`src/rtl/clk_div_sched_pkg.sv`:
```
// Shared types and defaults for the FIFO clock divider/scheduler.
// Top FSM encoding plus reset half-periods for the write/read clocks.
package clk_div_pkg;

    localparam int CNT_W_DEF = 8;
    localparam int WR_HP_DEF = 3;
    localparam int RD_HP_DEF = 2;

    typedef enum logic [1:0] {
        IDLE   = 2'd0,
        RUN    = 2'd1,
        UPDATE = 2'd2,
        DRAIN  = 2'd3
    } state_e;

endpackage

```
`src/rtl/clk_div_sched_if.sv`:
```
// Control/config bundle between the config logic and the clock scheduler.
// The scheduler takes the slave side; the controller takes the master side.
interface clk_div_sched_if
    import clk_div_pkg::*;
#(
    parameter int CNT_W = CNT_W_DEF
);
    logic             run_en;
    logic             cfg_valid;
    logic             cfg_ready;
    logic [CNT_W-1:0] cfg_wr_hp;
    logic [CNT_W-1:0] cfg_rd_hp;
    logic             cfg_err;
    logic             w_clk;
    logic             r_clk;
    logic             w_clk_rise;
    logic             r_clk_rise;
    logic             busy;

    modport master (
        output run_en, cfg_valid, cfg_wr_hp, cfg_rd_hp,
        input  cfg_ready, cfg_err, w_clk, r_clk,
        input  w_clk_rise, r_clk_rise, busy
    );

    modport slave (
        input  run_en, cfg_valid, cfg_wr_hp, cfg_rd_hp,
        output cfg_ready, cfg_err, w_clk, r_clk,
        output w_clk_rise, r_clk_rise, busy
    );

endinterface

```
`src/rtl/clk_div_sched_chan.sv`:
```
// One divided-clock channel: counter, half-period reg, pending slot,
// run flag and registered clock/rise outputs.
module clk_div_chan
    import clk_div_pkg::*;
#(
    parameter int CNT_W  = CNT_W_DEF,
    parameter int HP_RST = WR_HP_DEF
) (
    input  logic             clk_in,
    input  logic             reset_n,
    input  logic             go_i,
    input  logic             ld_i,
    input  logic [CNT_W-1:0] ld_hp_i,
    output logic             run_o,
    output logic             pend_o,
    output logic             lp_o,
    output logic             clk_o,
    output logic             rise_o
);

    logic [CNT_W-1:0] cnt_q, cnt_d;
    logic [CNT_W-1:0] hp_q, hp_d;
    logic [CNT_W-1:0] php_q, php_d;
    logic             pend_q, pend_d;
    logic             run_q, run_d;
    logic             clk_q, clk_d;
    logic             rise_q, rise_d;

    logic [CNT_W-1:0] hp_m1;
    logic             tog;
    logic             fall;
    logic             lp;

    assign hp_m1 = hp_q - 1'b1;
    assign tog   = run_q && (cnt_q == hp_m1);
    assign fall  = tog && clk_q;
    // Loads are only safe once the clock is (or is about to be) low.
    assign lp    = !run_q || fall;

    always_comb begin
        cnt_d  = cnt_q;
        hp_d   = hp_q;
        php_d  = php_q;
        pend_d = pend_q;
        run_d  = run_q;
        clk_d  = clk_q;
        if (run_q) begin
            if (tog) begin
                cnt_d = '0;
                clk_d = !clk_q;
            end else begin
                cnt_d = cnt_q + 1'b1;
            end
        end
        if (lp && pend_q) begin
            hp_d   = php_q;
            pend_d = 1'b0;
            cnt_d  = '0;
        end
        if (!go_i) begin
            if (run_q && (!clk_q || fall)) begin
                run_d = 1'b0;
                clk_d = 1'b0;
                cnt_d = '0;
            end
        end else if (!run_q) begin
            run_d = 1'b1;
            cnt_d = '0;
        end
        if (ld_i) begin
            pend_d = 1'b1;
            php_d  = ld_hp_i;
        end
        rise_d = clk_d && !clk_q;
    end

    always_ff @(posedge clk_in or negedge reset_n) begin
        if (!reset_n) begin
            cnt_q  <= '0;
            hp_q   <= CNT_W'(HP_RST);
            php_q  <= '0;
            pend_q <= 1'b0;
            run_q  <= 1'b0;
            clk_q  <= 1'b0;
            rise_q <= 1'b0;
        end else begin
            cnt_q  <= cnt_d;
            hp_q   <= hp_d;
            php_q  <= php_d;
            pend_q <= pend_d;
            run_q  <= run_d;
            clk_q  <= clk_d;
            rise_q <= rise_d;
        end
    end

    assign run_o  = run_q;
    assign pend_o = pend_q;
    assign lp_o   = lp;
    assign clk_o  = clk_q;
    assign rise_o = rise_q;

endmodule

```
`src/rtl/clk_div_sched.sv`:
```
// Write/read FIFO clock scheduler: top FSM, config handshake and
// two divided-clock channels with glitch-free start/stop/reprogram.
module clk_div_sched
    import clk_div_pkg::*;
#(
    parameter int CNT_W     = CNT_W_DEF,
    parameter int WR_HP_RST = WR_HP_DEF,
    parameter int RD_HP_RST = RD_HP_DEF
) (
    input logic             clk_in,
    input logic             reset_n,
    clk_div_sched_if.slave  bus
);

    state_e state_q, state_d;
    logic   err_q, err_d;

    logic   xfer;
    logic   bad;
    logic   acc;
    logic   go;
    logic   done;

    logic   w_run, w_pend, w_lp;
    logic   r_run, r_pend, r_lp;

    assign xfer = bus.cfg_valid && (state_q != UPDATE);
    assign bad  = (bus.cfg_wr_hp == '0) || (bus.cfg_rd_hp == '0);
    assign acc  = xfer && !bad;
    // A transfer edge holds the run decision; run_en is re-evaluated next cycle.
    assign go   = xfer ? (state_q == RUN) : bus.run_en;
    assign done = (!w_pend || w_lp) && (!r_pend || r_lp);

    always_comb begin
        state_d = state_q;
        err_d   = xfer && bad;
        unique case (state_q)
            IDLE: begin
                if (acc)             state_d = UPDATE;
                else if (bus.run_en) state_d = RUN;
            end
            RUN: begin
                if (acc)              state_d = UPDATE;
                else if (!bus.run_en) state_d = DRAIN;
            end
            DRAIN: begin
                if (acc)                 state_d = UPDATE;
                else if (bus.run_en)     state_d = RUN;
                else if (!w_run && !r_run) state_d = IDLE;
            end
            UPDATE: begin
                if (done) begin
                    if (bus.run_en)        state_d = RUN;
                    else if (w_run || r_run) state_d = DRAIN;
                    else                   state_d = IDLE;
                end
            end
            default: state_d = IDLE;
        endcase
    end

    always_ff @(posedge clk_in or negedge reset_n) begin
        if (!reset_n) begin
            state_q <= IDLE;
            err_q   <= 1'b0;
        end else begin
            state_q <= state_d;
            err_q   <= err_d;
        end
    end

    clk_div_chan #(
        .CNT_W  (CNT_W),
        .HP_RST (WR_HP_RST)
    ) u_w (
        .clk_in  (clk_in),
        .reset_n (reset_n),
        .go_i    (go),
        .ld_i    (acc),
        .ld_hp_i (bus.cfg_wr_hp),
        .run_o   (w_run),
        .pend_o  (w_pend),
        .lp_o    (w_lp),
        .clk_o   (bus.w_clk),
        .rise_o  (bus.w_clk_rise)
    );

    clk_div_chan #(
        .CNT_W  (CNT_W),
        .HP_RST (RD_HP_RST)
    ) u_r (
        .clk_in  (clk_in),
        .reset_n (reset_n),
        .go_i    (go),
        .ld_i    (acc),
        .ld_hp_i (bus.cfg_rd_hp),
        .run_o   (r_run),
        .pend_o  (r_pend),
        .lp_o    (r_lp),
        .clk_o   (bus.r_clk),
        .rise_o  (bus.r_clk_rise)
    );

    assign bus.cfg_ready = (state_q != UPDATE);
    assign bus.cfg_err   = err_q;
    assign bus.busy      = (state_q != IDLE);

endmodule

```
`src/flat_wrapper.sv`:
```
// flat-port wrapper written by rule: the top's interface ports become plain ports
module clk_div_sched_flat import clk_div_pkg::*;
#(
    parameter int CNT_W     = CNT_W_DEF,
    parameter int WR_HP_RST = WR_HP_DEF,
    parameter int RD_HP_RST = RD_HP_DEF
)
  (clk_in, reset_n, bus_run_en, bus_cfg_valid, bus_cfg_wr_hp, bus_cfg_rd_hp, bus_cfg_ready, bus_cfg_err, bus_w_clk, bus_r_clk, bus_w_clk_rise, bus_r_clk_rise, bus_busy);
  clk_div_sched_if #(.CNT_W(CNT_W)) bus_i ();
  input logic clk_in;
  input logic reset_n;
  input wire logic [$bits(bus_i.run_en)-1:0] bus_run_en;
  input wire logic [$bits(bus_i.cfg_valid)-1:0] bus_cfg_valid;
  input wire logic [$bits(bus_i.cfg_wr_hp)-1:0] bus_cfg_wr_hp;
  input wire logic [$bits(bus_i.cfg_rd_hp)-1:0] bus_cfg_rd_hp;
  output wire logic [$bits(bus_i.cfg_ready)-1:0] bus_cfg_ready;
  output wire logic [$bits(bus_i.cfg_err)-1:0] bus_cfg_err;
  output wire logic [$bits(bus_i.w_clk)-1:0] bus_w_clk;
  output wire logic [$bits(bus_i.r_clk)-1:0] bus_r_clk;
  output wire logic [$bits(bus_i.w_clk_rise)-1:0] bus_w_clk_rise;
  output wire logic [$bits(bus_i.r_clk_rise)-1:0] bus_r_clk_rise;
  output wire logic [$bits(bus_i.busy)-1:0] bus_busy;
  assign bus_i.run_en = bus_run_en;
  assign bus_i.cfg_valid = bus_cfg_valid;
  assign bus_i.cfg_wr_hp = bus_cfg_wr_hp;
  assign bus_i.cfg_rd_hp = bus_cfg_rd_hp;
  assign bus_cfg_ready = bus_i.cfg_ready;
  assign bus_cfg_err = bus_i.cfg_err;
  assign bus_w_clk = bus_i.w_clk;
  assign bus_r_clk = bus_i.r_clk;
  assign bus_w_clk_rise = bus_i.w_clk_rise;
  assign bus_r_clk_rise = bus_i.r_clk_rise;
  assign bus_busy = bus_i.busy;
  clk_div_sched #(.CNT_W(CNT_W), .WR_HP_RST(WR_HP_RST), .RD_HP_RST(RD_HP_RST)) u_core (.clk_in(clk_in), .reset_n(reset_n), .bus(bus_i));
endmodule
```
`config.mk`:
```
export PLATFORM = ihp-sg13g2
export DESIGN_NAME = clk_div_sched_flat
export DESIGN_NICKNAME = d
export VERILOG_FILES = /design/src/rtl/clk_div_sched_pkg.sv /design/src/rtl/clk_div_sched_if.sv /design/src/rtl/clk_div_sched_chan.sv /design/src/rtl/clk_div_sched.sv /design/src/flat_wrapper.sv
export SDC_FILE = /design/constraint.sdc
export NUM_CORES = 1
export LEC_CHECK = 0
export BUFFER_PORTS_ARGS = -buffer_cell sg13g2_buf_4
export CAP_MARGIN = 30
export CORE_MARGIN = 20
export CORE_UTILIZATION = 40
export DETAILED_ROUTE_END_ITERATION = 12
export SYNTH_ARGS = -nofsm -noshare
export SYNTH_HDL_FRONTEND = slang
export SYNTH_SLANG_ARGS = --single-unit
```
`constraint.sdc`:
```
create_clock -name clk_in -period 1.5 [get_ports clk_in]
set_input_delay 0 -clock clk_in [delete_from_list [all_inputs] [get_ports clk_in]]
set_output_delay 0 -clock clk_in [all_outputs]
set_load 0.02 [all_outputs]
```
==> results of run 1 <==
==> repair_timing <==
| item | CTS | global route |
|---|---|---|
| gates resized for setup | 0 | 8 |
| hold buffers | 19 | 0 |
| setup buffers | 0 | 1 |
| endpoints found under the hold margin | 23 | 0 |
| setup endpoints to repair | 0 | 25 |
==> final timing paths <==
kind	slack [ns]	end	startpoint	depth (start not counted)
min reg2reg	0.30	u_core.u_r.php_q[1]	u_core.u_r.php_q[1]	2
min in group asynchronous	0.23	u_core.u_w.rise_o	reset_n	2
max in group asynchronous	0.79	u_core.u_w.php_q[2]	reset_n	4
max reg2reg	0.11	u_core.u_w.hp_q[0]	u_core.u_w.hp_q[1]	8
max	0.11	u_core.u_w.hp_q[0]	u_core.u_w.hp_q[1]	8
min	0.21	u_core.u_r.php_q[1]	bus_cfg_rd_hp[1]	4
==> kinds of logic after synthesis <==
group	Yosys count	share of synthesized area, %
flip-flops	59	52.5
XOR/XNOR	12	3.16
multiplexers	34	11.2
buffers and inverters	26	3.26
AND/OR/NAND/NOR	107	17.6
AO/OA/AOI/OAI	65	12.3
==> cell usage in the layout, fill, tap and decap left out, types with 2 or more instances in the layout <==
| master | count |
|---|---|
| dfrbpq_1 | 58 |
| buf_4 | 28 |
| nor2b_1 | 10 |
| nor2_1 | 11 |
| xnor2_1 | 8 |
| xor2_1 | 4 |
| and2_1 | 7 |
| nor4_1 | 5 |
| a22oi_1 | 6 |
| a21oi_2 | 3 |
| nand3_1 | 12 |
| a21o_1 | 11 |
| nor3_1 | 10 |
| o21ai_1 | 22 |
| nand2_1 | 24 |
| nand4_1 | 2 |
| or2_1 | 4 |
| and3_1 | 3 |
| mux2_1 | 33 |
| nand3b_1 | 3 |
| inv_1 | 24 |
| dlygate4sd3_1 | 19 |
| nand2b_1 | 8 |
| a221oi_1 | 4 |
| buf_8 | 16 |
| nor4_2 | 2 |
| a21oi_1 | 17 |
| buf_1 | 25 |
| a21o_2 | 2 |
==> power breakdown <==
part / total, mW / internal [mW] / switching [mW]
registers: 3.25 / 2.92 / 0.328
logic: 1.55 / 0.869 / 0.683
clock network: 1.27 / 0.812 / 0.458
total: 6.07 / 4.60 / 1.47
==> critical path, delay by kind of cell, from the launching register on <==
family                 cells  cell delay, ns
multiplexers               1            0.17
buffers and inverters      1            0.15
flip-flops                 1            0.22
AND/OR/NAND/NOR            2            0.26
AO/OA/AOI/OAI              4            0.47
==> through the flow <==
stage / utilization [%] / power, mW / setup WS (ns)
detailed placement: 45.2 / 4.75 / 0.0616
floorplan: - / 4.36 / 0.214
global placement: 45.2 / 4.70 / 0.103
global route: 51.1 / 6.38 / 0.00210
CTS: 50.7 / 6.06 / 0.0571
finish: 51.1 / 6.07 / 0.111
==> flip-flops by register name, indices dropped and copies added, names as in the netlist <==
name                count
u_core.u_r.cnt_q        8
u_core.u_r.hp_q         8
u_core.u_r.php_q        8
u_core.u_w.cnt_q        8
u_core.u_w.hp_q         8
u_core.u_w.php_q        8
u_core.state_q          2
u_core.bus.cfg_err      1
u_core.u_r.clk_o        1
u_core.u_r.pend_o       1
u_core.u_r.rise_o       1
u_core.u_r.run_o        1
u_core.u_w.clk_o        1
u_core.u_w.pend_o       1
u_core.u_w.rise_o       1
u_core.u_w.run_o        1
==> synth_stat cells <==
cell type,count
or2_2,1
a221oi_1,4
nor4_2,1
xnor2_1,8
mux2_2,1
nor4_1,6
buf_4,1
and2_1,7
nor2_1,11
nand2b_1,9
a21o_1,13
a22oi_1,6
buf_2,1
inv_1,19
xor2_1,4
buf_8,1
a21oi_2,2
and3_1,3
or4_1,1
nand4_1,2
nor3_1,10
dfrbpq_1,59
or2_1,4
nand3_1,12
nand3b_1,3
nor2b_1,11
buf_1,4
mux2_1,33
nand2_1,25
o21ai_1,22
a21oi_1,18
and4_1,1
==> metal layers <==
| layer | GRT usage, % | vias to the layer above | wire length [µm] |
|---|---|---|---|
| Metal1 | - | 1282 | - |
| Metal4 | 0 | 0 | 80 |
| Metal2 | 13.5 | 1029 | 4830 |
| Metal3 | 9.01 | 25 | 4340 |
| Metal5 | 0 | - | 0 |
==> layout make-up <==
cell class	count	area, µm²
fill	740	6500
timing repair buffer	72	893
multi-input combinational	218	2470
sequential	59	2890
clock buffer	17	392
clock inverter	5	27.2
inverter	19	103
==> flow_summary.json, run 1 <==
{
  "startpoint_type": "flop",
  "crit_type": "reg2reg",
  "io_buffer_count": 26,
  "design_area_um2": 6780,
  "path_cells": "and2_1, a21oi_1, o21ai_1, a221oi_1, and2_1, o21ai_1, buf_4, mux2_1",
  "taps": 0,
  "drive_gt1_share_pct": 14.9,
  "cp-end-kind": "flop",
  "synthCells": 303,
  "synth.area.top_cells": "dfrbpq_1 (52%), mux2_1 (11%), o21ai_1 (3.6%), nand2_1 (3.3%), a21o_1 (3.0%)",
  "wl_per_cell_um": 23.7,
  "violations": "max-fanout violations",
  "cts.htree.levels": 4,
  "tightest_slew_ns": 0.277,
  "num_rows": 30,
  "start_util_pct": 41.5,
  "synth.distinct_cells": 32,
  "ys_ff_latch": 59,
  "routed_via_density": 5.99,
  "critPathMaxFanout": 8,
  "netlist_area_um2": 5510,
  "cts.sinks": 59,
  "nets": 407,
  "rsz0062_at_grt": "no",
  "syn_to_final_growth_pct": 23.0,
  "synth_area_per_cell_um2": 18.2,
  "dpl-instance-area_um2": 6010,
  "die_area_um2": 24800,
  "status": "finished with violations",
  "hold_path.class": "in2reg",
  "crit_path_max_incr_delay_ns": 0.22,
  "overflow": 0,
  "ios": 27,
  "drtAntennaViolNets": 0,
  "setup_viol": 0,
  "slew_viol_final": 0,
  "yosys_warnings": 1,
  "drv_fanout": 1,
  "die_h_um": 157,
  "drt_iter0_markers": 123,
  "dp_cells": 348,
  "cts_buffers": 17,
  "relSlewSlack_pct": 88.9,
  "hold_ws_ns": 0.212,
  "hold_violations": 0,
  "synth_nets": 323,
  "antenna_cells": 0,
  "grt_pass1_vias": 2458,
  "grtUsageTotal_pct": 5.51,
  "yosys.area.top_type": "dfrbpq_1",
  "synth_top_area_share_pct": 52.5,
  "grt_pass1_wl_mm": 15.1,
  "dpl.hpwl_mm": 6.86,
  "fp.dieW_um": 157,
  "crit_arrival_ns": 1.60,
  "power.leakage_nw": 453,
  "finalCritPeriodShare_pct": 92.6,
  "cp.required_ns": 1.71,
  "synth-seq-area-share_pct": 52.5,
  "fin_skew_ns": 0.00576,
  "max_cap_viol_count": 0,
  "gp_congestion": 0.520,
  "drc": 0,
  "cts_root_buf": "buf_4",
  "fin_cells": 390,
  "clockBufferDepth": 2,
  "clk_latency_ns": 0.33,
  "peakVddDrop_uv": 13900,
  "vias": 2336,
  "cts_tree": "done",
  "cts.clk_slew.worst_paths_ns": 0.03,
  "grt_max_degree": 17,
  "dr.pass1.iters": 4,
  "finalSetupTns_ns": 0,
  "period_needed_ns": 1.39,
  "core_um2": 13300,
  "power_density_nw_per_um2": 895,
  "antenna_found_initial": 0,
  "cp_slowest_cell": "dfrbpq_1",
  "fmax_mhz": 720,
  "wl_mm": 9.24
}
Note: power is estimated with default switching activity, not from simulation.
==> run 2, diff against run 1 <==
--- a/config.mk
+++ b/config.mk
@@ -5,6 +5,7 @@
 export SDC_FILE = /design/constraint.sdc
 export NUM_CORES = 1
 export LEC_CHECK = 0
+export ABC_AREA = 1
 export BUFFER_PORTS_ARGS = -buffer_cell sg13g2_buf_4
 export CAP_MARGIN = 30
 export CORE_MARGIN = 20
==> flow_summary.json, run 2 <==
{
  "synth.distinct_cells": 28,
  "grt_pass1_wl_mm": 15.7,
  "cts_buffers": 17,
  "ios": 27,
  "cts.htree.levels": 4,
  "drive_gt1_share_pct": 24.2,
  "crit_arrival_ns": 1.72,
  "die_area_um2": 25300,
  "yosys_warnings": 1,
  "regToRegEndpoint": "u_core.u_w.cnt_q[2]",
  "hold_ws_ns": 0.0543,
  "tightest_slew_ns": 0.237,
  "wl_mm": 9.55,
  "start_util_pct": 42.2,
  "crit_path_max_incr_delay_ns": 0.19,
  "yosys.area.top_type": "dfrbpq_1",
  "final_cell_mix": "nand2_1 (71), dfrbpq_1 (56), buf_1 (42)",
  "cts.clk_slew.worst_paths_ns": 0.03,
  "hp-start": "bus_run_en",
  "core_um2": 13400,
  "p_int_mw": 4.87,
  "die_h_um": 159,
  "hold-path-endpoint": "u_core.state_q[0]",
  "startpoint_type": "flop",
  "power_frac_comb_pct": 32.7,
  "gp_congestion": 0.504,
  "antenna_found_initial": 0,
  "synth.area.top_cells": "dfrbpq_1 (51%), nand2_1 (13%), mux2_1 (7.0%), nor2_1 (4.5%), nand3_1 (3.5%)",
  "cp-end-kind": "flop",
  "fin_ws_ns": -0.0112,
  "path_cells": "buf_1, nor2_1, nand2b_2, nor2_1, nand2b_2, a21oi_1, nand2_1, nand2_1, nand3_1, nand2_1, nand2_2, nand2_2, nand2_2, nand2_1, o21ai_1",
  "crit_buf_inv": 1,
  "vias": 2684,
  "cts.sinks": 59,
  "peakVddDrop_uv": 19000,
  "finalSetupTns_ns": -0.0214,
  "clockBufferDepth": 2,
  "ys_ff_latch": 59,
  "max_cap_viol_count": 0,
  "period_needed_ns": 1.51,
  "syn_to_final_growth_pct": 33.3,
  "synth_nets": 390,
  "routed_via_density": 5.50,
  "switching_power_mw": 1.76,
  "r2r_cells": 15,
  "io_buffer_count": 26,
  "nets": 505,
  "hold_violations": 0,
  "relSlewSlack_pct": 90.5,
  "swShare_pct": 26.5,
  "dr.pass1.iters": 4,
  "power.leakage_nw": 421,
  "post-synth-top-count-cell": "nand2_1",
  "final.fill_count": 738,
  "critPathMaxFanout": 7,
  "num_rows": 30,
  "fmax_mhz": 662,
  "synthTopCellsByCount": "nand2_1 (101), dfrbpq_1 (59), nor2_1 (35), inv_1 (30)",
  "finalPower_mw": 6.63,
  "power_density_nw_per_um2": 877,
  "cp.required_ns": 1.71,
  "fin_skew_ns": 0.00639,
  "grtUsageTotal_pct": 5.29,
  "status": "finished with violations",
  "r2r_slack_ns": -0.01,
  "synth_area_per_cell_um2": 15.3,
  "drt_iter0_markers": 109,
  "dpl.hpwl_mm": 6.92,
  "setup_viol": 5,
  "wl_per_cell_um": 19.6,
  "taps": 0,
  "cp-startpoint": "u_core.u_w.hp_q[2]",
  "slew_viol_final": 0,
  "violations": "max-fanout violations, negative setup slack",
  "ys.flop_type": "dfrbpq_1",
  "cts_root_buf": "buf_4",
  "cp_slowest_cell": "dfrbpq_2",
  "cts_tree": "done",
  "synth_top_area_share_pct": 51.0,
  "mostFrequentLayoutCell": "nand2_1",
  "drtAntennaViolNets": 0,
  "crit_type": "reg2reg",
  "synthCells": 370,
  "hold-path-cell-count": 5,
  "rsz0062_at_grt": "yes",
  "fp.dieW_um": 159,
  "synth-seq-area-share_pct": 51.0,
  "grt_max_degree": 17,
  "finalCritPeriodShare_pct": 101,
  "power_frac_seq_pct": 48.3,
  "hold_path.class": "in2reg",
  "r2r_start": "u_core.u_w.hp_q[2]",
  "fin_util_pct": 56.2,
  "cp_top_family": "simple AND/OR/NAND/NOR gates",
  "pwr-share-clk_pct": 18.9,
  "overflow": 0,
  "drc": 0,
  "drv_fanout": 1,
  "clk_latency_ns": 0.33,
  "netlist_area_um2": 5670,
  "antenna_cells": 0,
  "grt_pass1_vias": 2794,
  "cp_common_cell": "nand2_1"
}
[run 2: worst max path at each step]
stage | depth (start not counted) | endpoint | slack (ns)
final | 15 | u_core.u_w.cnt_q[2] | -0.01
after global routing | 15 | u_core.u_r.cnt_q[7] | -0.16
after CTS | 17 | u_core.u_w.cnt_q[0] | 0.01
after detailed placement | 16 | u_core.u_w.cnt_q[0] | 0.008
after global placement | 16 | u_core.u_w.cnt_q[0] | 0.03
after floorplan | 11 | u_core.u_r.cnt_q[2] | 0.12
[run 2: power groups by stage]
| stage | combinational [mW] | clock, mW | sequential, mW |
|---|---|---|---|
| finish | 2.17 | 1.25 | 3.20 |
| global route | 2.40 | 1.35 | 3.26 |
| CTS | 1.71 | 1.28 | 3.19 |
| detailed placement | 1.67 | 0 | 3.21 |
| global placement | 1.63 | 0 | 3.20 |
| floorplan | 1.17 | 0 | 3.16 |
[run 2: stage by stage]
stage	setup WS, ns	area (µm²)	instances
2_1_floorplan	0.119	5670	370
3_3_place_gp	0.0321	6330	430
3_5_place_dp	0.00767	6330	430
4_1_cts	0.0137	7070	472
5_1_grt	-0.160	7550	488
6_report	-0.0112	7550	488
[run 2: repair_timing]
item	4_1_cts	5_1_grt
hold endpoints to repair	19	0
hold buffers	19	0
setup buffers	1	16
pin swaps	0	13
resized for setup	0	65
setup endpoints to repair	1	34
[run 2: cell families after synthesis]
group | synth area share [%]
XOR/XNOR | 2.05
buffers and inverters | 4.03
AND/OR/NAND/NOR | 28.8
flip-flops | 51.0
multiplexers | 7.04
AO/OA/AOI/OAI | 7.11
[run 2: cell type report]
class | instances | area [µm²] | share of cell area, %
clock buffers | 17 | 392 | 5.19
clock inverters | 5 | 27.2 | 0.360
inverters | 32 | 185 | 2.45
multi-input cells | 274 | 2730 | 36.2
flip-flops and latches | 59 | 2900 | 38.3
repair buffers | 101 | 1320 | 17.5
[run 2: worst reg2reg max path, stage delays in order, from the launching register on]
cell and delay, ns:
dfrbpq_2 0.19, buf_1 0.08, nor2_1 0.08, nand2b_2 0.09, nor2_1 0.11, nand2b_2 0.09, a21oi_1 0.08, nand2_1 0.06
nand2_1 0.05, nand3_1 0.10, nand2_1 0.06, nand2_2 0.11, nand2_2 0.05, nand2_2 0.12, nand2_1 0.07, o21ai_1 0.06
[run 2: routing by layer]
layer | global-route usage [%] | up-vias | wire length, µm
Metal4 | 0 | 5 | 185
Metal2 | 13.0 | 1141 | 5050
Metal1 | - | 1506 | -
Metal5 | 0 | - | 8
Metal3 | 8.66 | 32 | 4310
==> run 3, diff against run 2 <==
--- a/config.mk
+++ b/config.mk
@@ -9,8 +9,9 @@
 export BUFFER_PORTS_ARGS = -buffer_cell sg13g2_buf_4
 export CAP_MARGIN = 30
 export CORE_MARGIN = 20
-export CORE_UTILIZATION = 40
+export CORE_UTILIZATION = 55
 export DETAILED_ROUTE_END_ITERATION = 12
+export PLACE_DENSITY = 0.76
 export SYNTH_ARGS = -nofsm -noshare
 export SYNTH_HDL_FRONTEND = slang
 export SYNTH_SLANG_ARGS = --single-unit
==> flow_summary.json, run 3 (synthesis results as in run 2) <==
{
  "taps": 0,
  "routed_via_density": 5.74,
  "startpoint_type": "flop",
  "power_frac_seq_pct": 49.1,
  "slew_viol_final": 0,
  "peakVddDrop_uv": 10000,
  "rsz0062_at_grt": "yes",
  "finalCritPeriodShare_pct": 103,
  "cp_slowest_cell": "dfrbpq_2",
  "drv_fanout": 1,
  "overflow": 0,
  "final_cell_mix": "nand2_1 (73), dfrbpq_1 (54), buf_1 (40)",
  "cp-end-kind": "flop",
  "violations": "max-fanout violations, negative setup slack",
  "status": "finished with violations",
  "syn_to_final_growth_pct": 31.7,
  "grt_max_degree": 17,
  "swShare_pct": 27.4,
  "power_frac_comb_pct": 31.9,
  "path_cells": "inv_4, nand3_1, nor2_2, nand2b_1, buf_1, nand3_1, nand2_1, nand2_2, nor2_2, nand3_1, nand2_1, nand2_2, nand3_1, buf_1, o21ai_1",
  "dpl.hpwl_mm": 6.91,
  "p_int_mw": 4.81,
  "switching_power_mw": 1.81,
  "pwr-share-clk_pct": 19.0,
  "wl_metal4_um": 387,
  "drive_gt1_share_pct": 24.0,
  "dr.pass1.iters": 4,
  "die_area_um2": 20000,
  "wl_per_cell_um": 21.2,
  "critPathMaxFanout": 5,
  "drt-metal2-wl_mm": 5.66,
  "cts.htree.levels": 4,
  "die_h_um": 142,
  "num_rows": 26,
  "finalSetupTns_ns": -0.280,
  "clk_latency_ns": 0.33,
  "hold_violations": 0,
  "grtUsageTotal_pct": 7.03,
  "nets": 501,
  "fmax_mhz": 648,
  "io_buffer_count": 26,
  "cp_common_cell": "nand3_1",
  "hold_path.class": "in2reg",
  "power_density_nw_per_um2": 887,
  "relSlewSlack_pct": 87.3,
  "cts_buffers": 17,
  "drc": 0,
  "period_needed_ns": 1.54,
  "place_ws_ns": -0.0462,
  "crit_arrival_ns": 1.74,
  "dr_wl_metal3_mm": 4.24,
  "antenna_found_initial": 0,
  "cts.clk_slew.worst_paths_ns": 0.03,
  "power.leakage_nw": 219,
  "grt_pass1_vias": 2696,
  "grt_pass1_wl_mm": 15.8,
  "cp.required_ns": 1.70,
  "fin_ws_ns": -0.0444,
  "max_cap_viol_count": 0,
  "gp_congestion": 0.510,
  "ios": 27,
  "crit_path_max_incr_delay_ns": 0.20,
  "wl_mm": 10.3,
  "drtAntennaViolNets": 0,
  "tightest_slew_ns": 0.318,
  "cts_tree": "done",
  "setup_viol": 11,
  "antenna_cells": 0,
  "cts.sinks": 59,
  "clockBufferDepth": 2,
  "crit_type": "reg2reg",
  "cts_root_buf": "buf_4",
  "vias": 2777,
  "core_um2": 9950,
  "fp.dieW_um": 142,
  "start_util_pct": 56.9,
  "drt_iter0_markers": 164,
  "mostFrequentLayoutCell": "nand2_1",
  "fin_skew_ns": 0.00423
}
run 3: cell type report:
cell class	count	area, µm²
repair buffers	97	1220
inverters	32	187
multi-input cells	274	2730
flip-flops and latches	59	2900
clock inverters	5	27.2
clock buffers	17	392
fillers	420	2490
run 3: final timing paths:
kind,to,start,cells past startpoint,slack [ns]
setup / recovery,u_core.u_w.cnt_q[3],u_core.u_w.hp_q[2],15,-0.04
hold / removal,u_core.state_q[0],bus_run_en,5,0.08
setup reg to reg,u_core.u_w.cnt_q[3],u_core.u_w.hp_q[2],15,-0.04
hold reg to reg,u_core.u_r.hp_q[1],u_core.u_r.php_q[1],1,0.28
max in group asynchronous,u_core.u_r.cnt_q[2],reset_n,4,0.75
min in group asynchronous,u_core.u_w.hp_q[1],reset_n,2,0.26
run 3: power groups by stage:
stage	logic (mW)	clock network, mW	registers, mW
floorplan	1.17	0	3.16
global placement	1.65	0	3.20
detailed placement	1.70	0	3.22
CTS	1.76	1.27	3.21
global route	2.30	1.33	3.31
finish	2.11	1.26	3.25
run 3: worst max-delay path, delay by kind of cell (launching register included):
| family | cells | cell delay, ns |
|---|---|---|
| simple gates | 11 | 0.88 |
| buf+inv | 3 | 0.25 |
| flops | 1 | 0.20 |
| compound gates | 1 | 0.08 |
run 3: through the flow:
stage	cell area (µm²)	util [%]	std cells	power (mW)	hold slack [ns]
floorplan	5670	-	370	4.33	0.0970
global placement	6350	63.8	427	4.85	0.182
detailed placement	6350	63.8	427	4.92	0.199
CTS	7110	71.4	470	6.24	0.0447
global route	7460	75.0	484	6.94	0.0685
finish	7460	75.0	484	6.62	0.0762
run 3: timing repair:
| action | 4_1_cts | 5_1_grt |
|---|---|---|
| endpoints found under the setup margin | 16 | 36 |
| endpoints found under the hold margin | 21 | 0 |
| setup buffers | 2 | 14 |
| resized for setup | 5 | 56 |
| pin swaps | 1 | 22 |
| hold buffers | 19 | 0 |
run 3: per-layer routing:
layer	part of all wire (%)	track usage, %	vias to the layer above
Metal3	41	11.0	57
Metal2	55	18.0	1231
Metal4	3.8	0	0
Metal5	0	0	-
Metal1	-	-	1489
